--- config.mk ---
export PLATFORM = asap7
export DESIGN_NAME = divisor_frc_multi_flat
export DESIGN_NICKNAME = d
export VERILOG_FILES = /design/src/rtl/divisor_frc_pkg.sv /design/src/rtl/divisor_frc_multi_if.sv /design/src/rtl/divisor_frc_ch.sv /design/src/rtl/divisor_frc_multi.sv /design/src/flat_wrapper.sv
export SDC_FILE = /design/constraint.sdc
export NUM_CORES = 1
export LEC_CHECK = 0
export ABC_CLOCK_PERIOD_IN_PS = 938
export BUFFER_PORTS_ARGS = -buffer_cell BUFx2_ASAP7_75t_R
export CORE_UTILIZATION = 45
export CORNER = TC
export CTS_BUF_LIST = BUFx2_ASAP7_75t_R
export DETAILED_ROUTE_END_ITERATION = 12
export MAX_ROUTING_LAYER = M5
export PLACE_DENSITY = 0.64
export SLEW_MARGIN = 20
export SYNTH_ARGS = -nofsm -noshare
export SYNTH_HDL_FRONTEND = slang
export SYNTH_SLANG_ARGS = --single-unit
export TNS_END_PERCENT = 100
--- constraint.sdc ---
# times in ps, capacitances in fF
create_clock -name clk -period 938 [get_ports clk]
set_input_delay 187.6 -clock clk [delete_from_list [all_inputs] [get_ports clk]]
set_output_delay 187.6 -clock clk [all_outputs]
set_load 10 [all_outputs]
--- src/rtl/divisor_frc_pkg.sv ---
// divisor_frc_pkg: shared constants and helpers for the multi-channel divider
package divisor_frc_pkg;
  localparam int MIN_DIV = 2;
  localparam int DIV_1HZ = 50000000;
  function automatic int clog2(input int n);
    int r;
    r = 0;
    for (int v = n - 1; v > 0; v = v >> 1) r++;
    return r;
  endfunction
  function automatic int chw(input int ch);
    return clog2(ch) > 1 ? clog2(ch) : 1;
  endfunction
endpackage

--- src/rtl/divisor_frc_multi_if.sv ---
// divisor_frc_multi_if: divisor load bus with single-cycle ack/err response
interface divisor_frc_multi_if
  import divisor_frc_pkg::*;
#(
  parameter int WIDTH = 26,
  parameter int CH = 2
) ();
  localparam int CHW = chw(CH);
  logic ld;
  logic [CHW-1:0] ld_ch;
  logic [WIDTH-1:0] ld_div;
  logic ld_ack;
  logic ld_err;
  modport master (output ld, ld_ch, ld_div, input ld_ack, ld_err);
  modport slave (input ld, ld_ch, ld_div, output ld_ack, ld_err);
endinterface

--- src/rtl/divisor_frc_ch.sv ---
// divisor_frc_ch: one divider channel with a pending divisor applied glitch-free
module divisor_frc_ch #(
  parameter int WIDTH = 26,
  parameter int DEFAULT_DIV = 50000000
) (
  input  logic clk,
  input  logic rst,
  input  logic en,
  input  logic ld,
  input  logic [WIDTH-1:0] ld_div,
  output logic clk_out,
  output logic tick
);
  logic [WIDTH-1:0] cnt, div, pending, cnt_next, nd;
  logic pend_valid, wrap;
  always_comb begin
    wrap = cnt == div - WIDTH'(1);
    cnt_next = wrap ? '0 : cnt + WIDTH'(1);
    nd = wrap && pend_valid ? pending : div;
  end
  // a new divisor only lands when cnt restarts at 0, so cnt never exceeds div-1
  always_ff @(posedge clk) begin
    if (rst) begin
      cnt <= '0;
      div <= WIDTH'(DEFAULT_DIV);
      pending <= '0;
      pend_valid <= 1'b0;
      clk_out <= 1'b0;
      tick <= 1'b0;
    end else begin
      if (en) begin
        cnt <= cnt_next;
        div <= nd;
        clk_out <= cnt_next < (nd >> 1);
        tick <= wrap;
        if (wrap) pend_valid <= 1'b0;
      end else begin
        tick <= 1'b0;
        if (pend_valid) begin
          cnt <= '0;
          div <= pending;
          clk_out <= 1'b0;
          pend_valid <= 1'b0;
        end
      end
      if (ld) begin
        pending <= ld_div;
        pend_valid <= 1'b1;
      end
    end
  end
endmodule

--- src/rtl/divisor_frc_multi.sv ---
// divisor_frc_multi: CH independent clock dividers with a validated divisor load port
module divisor_frc_multi
  import divisor_frc_pkg::*;
#(
  parameter int WIDTH = 26,
  parameter int CH = 2,
  parameter int DEFAULT_DIV = DIV_1HZ
) (
  input  logic clk,
  input  logic rst,
  input  logic [CH-1:0] en,
  divisor_frc_multi_if.slave bus,
  output logic [CH-1:0] clk_out,
  output logic [CH-1:0] tick
);
  logic accept;
  always_comb accept = bus.ld && bus.ld_div >= WIDTH'(MIN_DIV) && 32'(bus.ld_ch) < CH;
  always_ff @(posedge clk) begin
    if (rst) begin
      bus.ld_ack <= 1'b0;
      bus.ld_err <= 1'b0;
    end else begin
      bus.ld_ack <= accept;
      bus.ld_err <= bus.ld && !accept;
    end
  end
  for (genvar i = 0; i < CH; i++) begin : g_ch
    divisor_frc_ch #(.WIDTH(WIDTH), .DEFAULT_DIV(DEFAULT_DIV)) u_ch (
      .clk(clk),
      .rst(rst),
      .en(en[i]),
      .ld(accept && 32'(bus.ld_ch) == i),
      .ld_div(bus.ld_div),
      .clk_out(clk_out[i]),
      .tick(tick[i])
    );
  end
endmodule
--- src/flat_wrapper.sv ---
// flat-port wrapper written by rule: the top's interface ports become plain ports
module divisor_frc_multi_flat import divisor_frc_pkg::*;
#(
  parameter int WIDTH = 26,
  parameter int CH = 2,
  parameter int DEFAULT_DIV = DIV_1HZ
)
  (clk, rst, en, clk_out, tick, bus_ld, bus_ld_ch, bus_ld_div, bus_ld_ack, bus_ld_err);
  divisor_frc_multi_if #(.WIDTH(WIDTH), .CH(CH)) bus_i ();
  input  logic clk;
  input  logic rst;
  input  logic [CH-1:0] en;
  output logic [CH-1:0] clk_out;
  output logic [CH-1:0] tick;
  input wire logic [$bits(bus_i.ld)-1:0] bus_ld;
  input wire logic [$bits(bus_i.ld_ch)-1:0] bus_ld_ch;
  input wire logic [$bits(bus_i.ld_div)-1:0] bus_ld_div;
  output wire logic [$bits(bus_i.ld_ack)-1:0] bus_ld_ack;
  output wire logic [$bits(bus_i.ld_err)-1:0] bus_ld_err;
  assign bus_i.ld = bus_ld;
  assign bus_i.ld_ch = bus_ld_ch;
  assign bus_i.ld_div = bus_ld_div;
  assign bus_ld_ack = bus_i.ld_ack;
  assign bus_ld_err = bus_i.ld_err;
  divisor_frc_multi #(.WIDTH(WIDTH), .CH(CH), .DEFAULT_DIV(DEFAULT_DIV)) u_core (.clk(clk), .rst(rst), .en(en), .bus(bus_i), .clk_out(clk_out), .tick(tick));
endmodule
==> metrics.cfg, run 1 <==
[pwr]
power_frac_seq_pct = 56.5
ir_drop_mv = 0.897
switchingPower_mw = 0.129
internal-power_mw = 0.276
p_leak_nw = 172
clockPowerShare_pct = 25.9
switching_share_pct = 31.9
share_comb_of_total_power_pct = 17.7
p_per_area_nw_per_um2 = 2240
power_mw = 0.405

[final_layout]
layout_commonest_cell = NAND2x1
drive_above_1_share_pct = 32.1
syn_to_final_growth_pct = 0.186
final_cell_mix = NAND2x1 (177), DFFHQNx1 (164), AO21x1 (106), INVx1 (98), OA211x2 (95)
design_area_sq_um = 181
final_nets = 1421
final_util_pct = 46.0
diodes = 0
nFillCells = 2021

[timing]
rsz0062_at_grt = false
max_clock_freq_mhz = 1380
setup_tns_ps = 0
finalHoldViolations = 0
finalSetupViolCount = 0
fin_skew_ps = 9.89
fin_crit_ps = 724
finalMaxSlewViolations = 0
finalCritPeriodShare_pct = 77.2
max-slew-margin-rel_pct = 25.8
worst_pin_slew_ps = 237

[detailed_routing]
firstDrtPassIters = 4
routed_via_density = 8.59
wl_per_cell_microns = 2.69
first_iter_violations = 359
routed_wl_microns = 4170
vias = 13300
ant_nets = 0
drc = 0

[synthesis]
synth-seq-cells = 164
synth-main-ff-cell = DFFHQNx1
synth_warnings = 1
synthArstFlopShare_pct = 0
synth_cells = 1453
seq_area_frac_synth_pct = 26.5
synthDistinctLibCells = 46
syn-cell-area_sq_um = 181
synth.avg_cell_area_sq_um = 0.124
syn-num-nets = 1485

[cts]
cts.path.max_buffers = 2
tritoncts = done
clk_pin_slew_ps = 43
cts_buffers = 17
clk_latency_ps = 93
htreeDepth = 4
cts_hold_buffers = 0
cts_setup_buffers = 0
cts-resized-gates = 0
cts_root_buf = BUFx2
clock-sinks = 164

[grt]
grt_pass1_wl_microns = 6360
track_usage_pct = 13.3
grt_max_degree = 60
grt_pass1_vias = 11600
grt.overflow.total = 0

[placement]
numPortBuffers = 37
place_area_sq_um = 179
hpwl_microns = 3150
place_congestion = 0.688

[critical_path]
cpMaxStageDelayCell = OR3x1
crit_type = reg2reg
cp-start-kind = flip-flop
cp.required_ps = 1015
slowest_delay_ps = 95
cp_top_family = simple AND/OR/NAND/NOR gates
crit_chain = AND4x1 -> AND4x1 -> XNOR2x2 -> AO221x1 -> OR5x1 -> OR3x1 -> BUFx3 -> AND5x1 -> OR4x1 -> OR3x1 -> AO21x1 -> OA21x2 -> AOI21x1
cp.arrival_ps = 801
critPathBufInv = 1
end_kind = flip-flop
crit_fanout = 24

[floorplan]
die_h_microns = 22.0
die-area_sq_um = 486
fp-row-count = 73
floorplan.initialDensity_pct = 45.9
core-area_sq_um = 394
die_w_microns = 22.0
ios = 38

[min_path]
hold_class = reg2reg

[run_status]
status = completed

[flow_run]
cap_viol_max_count = 0

-- cells by family after synthesis --
logic type,synth area share [%]
fa+ha+maj,0.363
simple gates,27.6
xor+xnor,11.7
flops,26.5
buf+inv,7.65
compound gates,26.2
-- registers in the layout, summed over array words and instances (netlist names) --
name and count:
u_core.bus.ld_ack 1, u_core.bus.ld_err 1, u_core.g_ch.u_ch.clk_out 2, u_core.g_ch.u_ch.cnt 52, u_core.g_ch.u_ch.div 52, u_core.g_ch.u_ch.pend_valid 2
u_core.g_ch.u_ch.pending 52, u_core.g_ch.u_ch.tick 2
-- worst paths after layout --
path,from,to,slack [ps],cells after the start
min reg2reg,u_core.g_ch[1].u_ch.cnt[25]$_SDFFE_PP0P_,u_core.g_ch[1].u_ch.cnt[25]$_SDFFE_PP0P_,61,1
min,u_core.g_ch[1].u_ch.cnt[25]$_SDFFE_PP0P_,u_core.g_ch[1].u_ch.cnt[25]$_SDFFE_PP0P_,61,1
max reg2reg,u_core.g_ch[1].u_ch.div[0]$_SDFFE_PP0P_,u_core.g_ch[1].u_ch.clk_out$_SDFFE_PP0P_,214,13
max,u_core.g_ch[1].u_ch.div[0]$_SDFFE_PP0P_,u_core.g_ch[1].u_ch.clk_out$_SDFFE_PP0P_,214,13
-- cell usage after synthesis (2+ instances only) --
master / count / area, sq um
OR4x1: 31 / 3.16
AO21x1: 106 / 9.27
AND4x2: 3 / 0.350
NOR2x1: 24 / 2.10
XNOR2x1: 3 / 0.525
DFFHQNx1: 164 / 47.8
NAND3x1: 12 / 1.92
OA211x2: 95 / 11.1
OA31x2: 6 / 1.31
AO32x1: 40 / 4.67
NOR3x1: 4 / 0.642
AO22x1: 11 / 1.44
XOR2x2: 49 / 7.86
AO211x2: 7 / 1.63
OAI21x1: 35 / 4.08
AND4x1: 42 / 4.29
AO31x2: 4 / 0.933
AOI221x1: 4 / 0.816
AOI22x1: 6 / 0.875
MAJx2: 5 / 0.656
AO221x1: 10 / 1.46
BUFx2: 106 / 7.73
OA21x2: 43 / 4.39
OR3x1: 42 / 3.67
INVx1: 99 / 4.33
AND3x1: 61 / 5.34
BUFx3: 16 / 1.40
OA22x2: 3 / 0.437
AND2x2: 55 / 4.81
OAI22x1: 12 / 1.75
AND5x1: 27 / 3.15
OR5x1: 21 / 2.45
OR2x2: 18 / 1.57
AOI21x1: 21 / 2.45
XNOR2x2: 80 / 12.8
AND5x2: 2 / 0.583
NAND2x1: 177 / 15.5
-- routing by layer --
layer  vias up  track usage, %  wire length, microns
M1        5107               -                     -
M6           0               -                     0
M4          39            2.14                   410
M2        7414            26.9                  1770
M7           -               -                     0
M5           0            1.59                    41
M3         732            19.3                  1950
-- area by class of cell --
cell class	count	area, sq um	share of cell area [%]
multi-input cells	1065	119	65.8
well taps	146	4.26	2.35
clock inverters	14	1.11	0.612
repair buffers	42	3.13	1.73
flip-flops and latches	164	47.8	26.4
inverters	99	4.34	2.40
clock buffers	18	1.31	0.725
-- power by group through the flow --
stage	combinational, mW	clock [mW]	sequential, mW
2_1_floorplan	0.0687	0	0.231
3_3_place_gp	0.0704	0	0.238
3_5_place_dp	0.0708	0	0.238
4_1_cts	0.0711	0.106	0.229
5_1_grt	0.0746	0.113	0.230
6_report	0.0715	0.105	0.229
-- worst register-to-register path, stage by stage (launching register included) --
cell and delay (ps):
DFFHQNx1 80, AND4x1 95, AND4x1 60, XNOR2x2 42, AO221x1 31, OR5x1 83
OR3x1 96, BUFx3 62, AND5x1 39, OR4x1 35, OR3x1 30, AO21x1 24
OA21x2 25, AOI21x1 12
-- per-stage QoR --
| step | setup WS, ps | hold slack (ps) | std cells |
|---|---|---|---|
| floorplan | 383 | 58.6 | 1453 |
| global placement | 237 | 60.5 | 1516 |
| detailed placement | 227 | 61.0 | 1516 |
| CTS | 222 | 60.5 | 1548 |
| global route | 196 | 63.6 | 1548 |
| finish | 214 | 60.8 | 1548 |
Note: power is estimated with default switching activity, not from simulation.
==> run 2, diff against run 1 <==
ABC_AREA = 1   (was default)
ABC_CLOCK_PERIOD_IN_PS = 640   (was 938)
PLACE_DENSITY = 0.66   (was 0.64)
clock period = 640 ps   (was 938 ps; I/O delays follow)
==> run 2 against run 1 <==
Against the previous run:
- clock-buffer cell count down 1
- design area up 38%
- sequential cell count unchanged
- sequential share of layout area down 7.2 points
- critical path depth up 3
- critical path type unchanged
- sequential power up 44%
- routed wire length up 28%
- combinational power rose to 2.6 times the previous value
- highest routed layer unchanged
- die area up 30%
- clock power up 82%
- synthesized cell count up 44%
- register-to-register slack worse by 200 ps
==> metrics.cfg, run 2 <==
[detailed_routing]
routed_wl_microns = 5340  ; +28%
wl_per_cell_microns = 2.34  ; -13%
first_iter_violations = 282  ; -21%
firstDrtPassIters = 4  ; unchanged
vias = 17100  ; +28%
ant_nets = 0  ; unchanged
routed_via_density = 7.46  ; -13%
drc = 0  ; unchanged

[final_layout]
final_util_pct = 47.1  ; +1.1 points
final_cell_mix = INVx1 (298), NAND2x1 (293), NOR2x1 (236), DFFHQNx1 (159), OAI21x1 (138)
drive_above_1_share_pct = 23.4  ; -8.7 points
diodes = 0  ; unchanged
seq_area_sq_um = 47.9  ; +0.15%
multi_input_area_sq_um = 170  ; +43%
syn_to_final_growth_pct = 3.88
largest_registers = u_core.g_ch.u_ch.cnt: 52 flops, u_core.g_ch.u_ch.div: 52 flops, u_core.g_ch.u_ch.pending: 52 flops
final_nets = 2134  ; +50%
layout_commonest_cell = INVx1
nFillCells = 2733  ; +35%

[timing]
worst_pin_slew_ps = 202  ; -35.2 ps
max_clock_freq_mhz = 1610  ; +16%
fin_crit_ps = 623  ; -101 ps
finalSetupViolCount = 0  ; unchanged
setup_tns_ps = 0  ; unchanged
finalHoldViolations = 0  ; unchanged
timing.final.ws_setup_ps = 17.0  ; -197 ps
rsz0062_at_grt = false
finalMaxSlewViolations = 0  ; unchanged
finalCritPeriodShare_pct = 97.3  ; +20 points
hold_slack_ps = 43.5  ; -17.3 ps
max-slew-margin-rel_pct = 36.8  ; +11 points
fin_skew_ps = 11.8  ; +1.96 ps

[floorplan]
core-area_sq_um = 529  ; +34%
ios = 38  ; unchanged
fp-row-count = 85  ; +16%
floorplan.initialDensity_pct = 45.3  ; -0.53 points
die_h_microns = 25.1  ; +14%
die-area_sq_um = 630  ; +30%
die_w_microns = 25.1  ; +14%

[cts]
htreeDepth = 4  ; unchanged
cts_buffers = 17  ; unchanged
tritoncts = done
cts.path.max_buffers = 2  ; unchanged
clock-sinks = 164  ; unchanged
cts_root_buf = BUFx2
clk_pin_slew_ps = 54  ; +10 ps
clk_latency_ps = 98  ; +5 ps

[synthesis]
synth_warnings = 1  ; unchanged
synth.avg_cell_area_sq_um = 0.115  ; -7.9%
synthDistinctLibCells = 36  ; -22%
synthArstFlopShare_pct = 0  ; unchanged
synth_cells = 2095  ; +44%
yosys-top-cells-area = DFFHQNx1 (20%), NAND2x1 (11%), NOR2x1 (8.6%), NAND3x1 (7.2%), OAI21x1 (6.7%)
syn-cell-area_sq_um = 240  ; +33%
synth_common_cells = INVx1 (300), NAND2x1 (293), NOR2x1 (236)
yosysMostFrequentCell = INVx1
synth.largest_area_cell = DFFHQNx1
synth_top_area_share_pct = 19.9  ; -6.5 points
syn-num-nets = 2127  ; +43%
synth-seq-cells = 164  ; unchanged
seq_area_frac_synth_pct = 19.9  ; -6.5 points
synth-main-ff-cell = DFFHQNx1

[grt]
track_usage_pct = 13.2  ; -0.13 points
grt_max_degree = 83  ; +38%
grt_pass1_vias = 15700  ; +35%
grt.overflow.total = 0  ; unchanged
grt_pass1_wl_microns = 8290  ; +30%

[min_path]
holdPathEnd = u_core.bus.ld_err$_SDFF_PP0_
hold_start = bus_ld
hold_class = in2reg
min_path_cells = 2  ; +1

[placement]
place_congestion = 0.643  ; -6.5%
place_ws_ps = 32.0  ; -195 ps
numPortBuffers = 37  ; unchanged
hpwl_microns = 4260  ; +35%

[flow_run]
cap_viol_max_count = 0  ; unchanged

[critical_path]
r2r_start = u_core.g_ch[0].u_ch.div[0]$_SDFFE_PP0P_
end_kind = flip-flop
cp-start-kind = flip-flop
crit_fanout = 52  ; +120%
rr_worst_depth = 16  ; +3
timing.reg2reg.setup_slack_ps = 17  ; -197 ps
crit_type = reg2reg
r2r_end = u_core.g_ch[0].u_ch.div[24]$_SDFFE_PP0P_
cp.arrival_ps = 703  ; -98 ps
cp.required_ps = 720  ; -295 ps

[run_status]
status = completed

[pwr]
p_per_area_nw_per_um2 = 2820  ; +26%
ir_drop_mv = 1.47  ; +64%
p_leak_nw = 226  ; +32%

[run 2: changes by cell type in the layout (fill, tap and decap cells not counted), moves of 33 or more]
cell,change
XOR2x2,+48
NOR3x1,+47
OR3x1,-33
OA211x2,-79
INVx1,+200
NAND2x1,+116
OA21x2,+77
NOR2x1,+212
OAI21x1,+103
BUFx3,+39
NAND3x1,+95
XNOR2x2,-54
AOI21x1,+107
[run 2: critical path, cell delays in order, from the launching register on]
cell      delay, ps
DFFHQNx2         85
NAND2x2          40
NOR2x2           38
NAND2x2          40
NOR2x2           25
NAND2x1          26
NAND3x1          14
NAND2x1          25
NOR2x1           29
NAND3x1          31
NOR2x2           25
BUFx6f           39
NOR2x1           36
NOR2x1           20
BUFx6f           42
NAND2x1          24
OA211x2          30
[run 2: power breakdown]
| part | switching (mW) | internal [mW] | leakage [nW] | total (mW) |
|---|---|---|---|---|
| sequential | 0.0134 | 0.315 | 36.5 | 0.329 |
| clock | 0.143 | 0.0476 | 3.65 | 0.191 |
| combinational | 0.113 | 0.0708 | 186 | 0.183 |
[run 2: cell families (layout without fill, tap and decap cells)]
| group | Yosys count | in the layout | synth area share, % |
|---|---|---|---|
| simple gates | 865 | 865 | 38.1 |
| compound gates | 535 | 535 | 24.5 |
| buf+inv | 407 | 427 | 9.19 |
| flops | 164 | 164 | 19.9 |
| xor+xnor | 124 | 124 | 8.29 |
[run 2: routing by layer]
layer	track usage, %	vias up	routed length (microns)
M7	-	-	0
M6	-	0	0
M5	1.83	0	92
M4	1.19	68	347
M3	21.9	761	2750
M2	23.9	9404	2150
M1	-	6817	-
[run 2: area by class of cell]
type	count	area share, %
Clock buffer	17	0.497
Timing Repair Buffer	89	3.23
Clock inverter	15	1.41
Sequential cell	164	19.2
Inverter	306	5.42
Tap cell	170	1.99
Multi-Input combinational cell	1524	68.2
[run 2: stage by stage]
stage / area [sq um] / cells / total power, mW
final: 249 / 2285 / 0.703
after global routing: 249 / 2285 / 0.723
after CTS: 248 / 2278 / 0.704
after detailed placement: 243 / 2246 / 0.524
after global placement: 243 / 2246 / 0.523
after floorplan: 240 / 2095 / 0.500
[run 2: what timing repair did]
action	4_1_cts	5_1_grt
endpoints found under the setup margin	0	4
hold buffers	0	0
resized for setup	0	4
setup buffers	0	5
[run 2: how the worst max path moves through the flow]
stage	end	cells after the start	from	slack (ps)
3_3_place_gp	u_core.g_ch[0].u_ch.clk_out$_SDFFE_PP0P_	21	u_core.g_ch[0].u_ch.div[13]$_SDFFE_PP1P_	39
3_5_place_dp	u_core.g_ch[1].u_ch.clk_out$_SDFFE_PP0P_	20	u_core.g_ch[1].u_ch.div[0]$_SDFFE_PP0P_	32
2_1_floorplan	u_core.g_ch[1].u_ch.clk_out$_SDFFE_PP0P_	19	u_core.g_ch[1].u_ch.div[8]$_SDFFE_PP0P_	87
5_1_grt	u_core.g_ch[0].u_ch.div[24]$_SDFFE_PP0P_	16	u_core.g_ch[0].u_ch.div[0]$_SDFFE_PP0P_	1
4_1_cts	u_core.g_ch[0].u_ch.clk_out$_SDFFE_PP0P_	19	u_core.g_ch[0].u_ch.div[0]$_SDFFE_PP0P_	23
6_report	u_core.g_ch[0].u_ch.div[24]$_SDFFE_PP0P_	16	u_core.g_ch[0].u_ch.div[0]$_SDFFE_PP0P_	17
==> run 3, diff against run 2 <==
ABC_AREA = 0   (was 1)
==> run 3 against run 2 <==
Against the previous run:
- maximum frequency up 0.73%
- total power down 13%
- register-to-register slack better by 4 ps
- design area down 25%
- clock skew down 1.4 ps
- largest cell class unchanged
- combinational power down 37%
- critical path depth down 4
- sequential cell count unchanged
- global-route usage up 0.80 points
- die area down 23%
==> metrics.cfg, run 3 (synthesis results as in run 1) <==
[critical_path]
r2r_end = u_core.g_ch[0].u_ch.clk_out$_SDFFE_PP0P_
cpMostUsedCell = OR3x1
cp.arrival_ps = 708  ; +5 ps
cp-start-kind = flip-flop
cp.required_ps = 729  ; +9 ps
slowest_delay_ps = 84  ; about the same
crit_fanout = 15  ; -71%
timing.reg2reg.setup_slack_ps = 21  ; +4 ps
end_kind = flip-flop
r2r_start = u_core.g_ch[0].u_ch.div[2]$_SDFFE_PP0P_
crit_chain = AND4x1 -> AND5x1 -> AOI221x1 -> OR3x1 -> AND5x2 -> NAND2x1 -> AND2x2 -> XNOR2x2 -> OR4x1 -> OR3x1 -> AO21x1 -> AO32x1
rr_worst_depth = 12  ; -4
cpMaxStageDelayCell = DFFHQNx1
crit_type = reg2reg

[placement]
placed_cells = 1565  ; -30%
numPortBuffers = 37  ; unchanged
place_congestion = 0.700  ; +8.9%
hpwl_microns = 3330  ; -22%

[timing]
fin_skew_ps = 10.5  ; -1.39 ps
finalSetupViolCount = 0  ; unchanged
hold_slack_ps = 45.2  ; +1.69 ps
finalCritPeriodShare_pct = 96.6  ; -0.70 points
worst_pin_slew_ps = 163  ; -39.0 ps
rsz0062_at_grt = false
fin_crit_ps = 619  ; -4.49 ps
setup_tns_ps = 0  ; unchanged
max_clock_freq_mhz = 1620  ; +0.73%
finalHoldViolations = 0  ; unchanged
max-slew-margin-rel_pct = 49.0  ; +12 points
finalMaxSlewViolations = 0  ; unchanged

[cts]
cts_hold_buffers = 0  ; unchanged
cts_root_buf = BUFx2
clk_latency_ps = 94  ; -4 ps
cts_buffers = 17  ; unchanged
htreeDepth = 4  ; unchanged
cts-resized-gates = 0  ; unchanged
clock-sinks = 164  ; unchanged
cts_setup_buffers = 0  ; unchanged
tritoncts = done
cts.path.max_buffers = 2  ; unchanged
clk_pin_slew_ps = 48  ; -6 ps

[floorplan]
fp-row-count = 73  ; -14%
core-area_sq_um = 394  ; -26%
die_w_microns = 22.0  ; -12%
ios = 38  ; unchanged
die-area_sq_um = 486  ; -23%
floorplan.initialDensity_pct = 45.9  ; +0.53 points
die_h_microns = 22.0  ; -12%

[final_layout]
seq_area_sq_um = 47.8  ; -0.15%
layout_commonest_cell = NAND2x1
multi_input_area_sq_um = 119  ; -30%
drive_above_1_share_pct = 34.4  ; +11 points
diodes = 0  ; unchanged
syn_to_final_growth_pct = 3.08
nFillCells = 1940  ; -29%
layoutNonFillerInstCount = 1597  ; -30%
final_cell_mix = NAND2x1 (177), DFFHQNx1 (164), AO21x1 (106), INVx1 (98), OA211x2 (95)
final_nets = 1470  ; -31%
largest_registers = u_core.g_ch.u_ch.cnt: 52 flops, u_core.g_ch.u_ch.div: 52 flops, u_core.g_ch.u_ch.pending: 52 flops

[grt]
track_usage_pct = 14.0  ; +0.80 points
grt.overflow.total = 0  ; unchanged
grt_pass1_vias = 12100  ; -23%
grt_max_degree = 57  ; -31%
grt_pass1_wl_microns = 6640  ; -20%

[min_path]
holdPathEnd = u_core.bus.ld_ack$_SDFF_PP0_
hold_class = in2reg
hold_start = bus_ld
min_path_cells = 2  ; unchanged

[flow_run]
cap_viol_max_count = 0  ; unchanged

[detailed_routing]
ant_nets = 0  ; unchanged
drc = 0  ; unchanged
routed_wl_microns = 4380  ; -18%
firstDrtPassIters = 4  ; unchanged
vias = 13900  ; -19%
first_iter_violations = 380  ; +35%
routed_via_density = 8.69  ; +16%
wl_per_cell_microns = 2.74  ; +17%

[run_status]
status = completed

[pwr]
p_per_area_nw_per_um2 = 3270  ; +16%
p_leak_nw = 181  ; -20%
ir_drop_mv = 1.32  ; -10%

## run 3: final cells by class
| class | instances | share of cell area (%) |
|---|---|---|
| multi-input cells | 1065 | 63.9 |
| flip-flops and latches | 164 | 25.7 |
| repair buffers | 91 | 4.05 |
| inverters | 99 | 2.33 |
| well taps | 146 | 2.29 |
| clock inverters | 14 | 1.03 |
| clock buffers | 18 | 0.705 |
## run 3: stage by stage
step / instance area, sq um / util [%] / power, mW / setup slack (ps)
finish: 186 / 47.3 / 0.609 / 21.5
global route: 186 / 47.3 / 0.626 / 14.4
floorplan: 181 / - / 0.439 / 85.2
detailed placement: 183 / 46.5 / 0.458 / 44.3
CTS: 186 / 47.3 / 0.610 / 34.0
global placement: 183 / 46.5 / 0.457 / 48.6
## run 3: report_power, final
group          switching [mW]  leakage, nW  internal [mW]
registers              0.0151         36.3          0.315
clock network           0.123         2.75         0.0407
logic                  0.0609          142         0.0547
total                   0.199          181          0.410
## run 3: worst max-delay path, delay by kind of cell (launching register included)
kind | cells | cell delay, ps
and+or+nand+nor | 8 | 402
AOI/OAI and AO/OA | 3 | 85
DFF | 1 | 84
xor gates and xnor gates | 1 | 35
## run 3: worst max-delay path by stage
stage                                                  from                                       end  cells past startpoint
floorplan           u_core.g_ch[1].u_ch.div[5]$_SDFFE_PP0P_  u_core.g_ch[1].u_ch.clk_out$_SDFFE_PP0P_                     13
finish              u_core.g_ch[0].u_ch.div[2]$_SDFFE_PP0P_  u_core.g_ch[0].u_ch.clk_out$_SDFFE_PP0P_                     12
global route        u_core.g_ch[1].u_ch.div[3]$_SDFFE_PP0P_  u_core.g_ch[1].u_ch.clk_out$_SDFFE_PP0P_                     13
CTS                 u_core.g_ch[1].u_ch.div[3]$_SDFFE_PP0P_  u_core.g_ch[1].u_ch.clk_out$_SDFFE_PP0P_                     13
detailed placement  u_core.g_ch[1].u_ch.div[3]$_SDFFE_PP0P_  u_core.g_ch[1].u_ch.clk_out$_SDFFE_PP0P_                     13
global placement    u_core.g_ch[1].u_ch.div[0]$_SDFFE_PP0P_  u_core.g_ch[1].u_ch.clk_out$_SDFFE_PP0P_                     13
## run 3: per-layer routing
metal,GRT usage (%),up-vias,wire length [microns]
M1,-,5208,-
M2,27.5,7623,1820
M3,20.7,959,2040
M4,2.21,86,438
M5,1.99,0,77
M6,-,0,0
M7,-,-,0
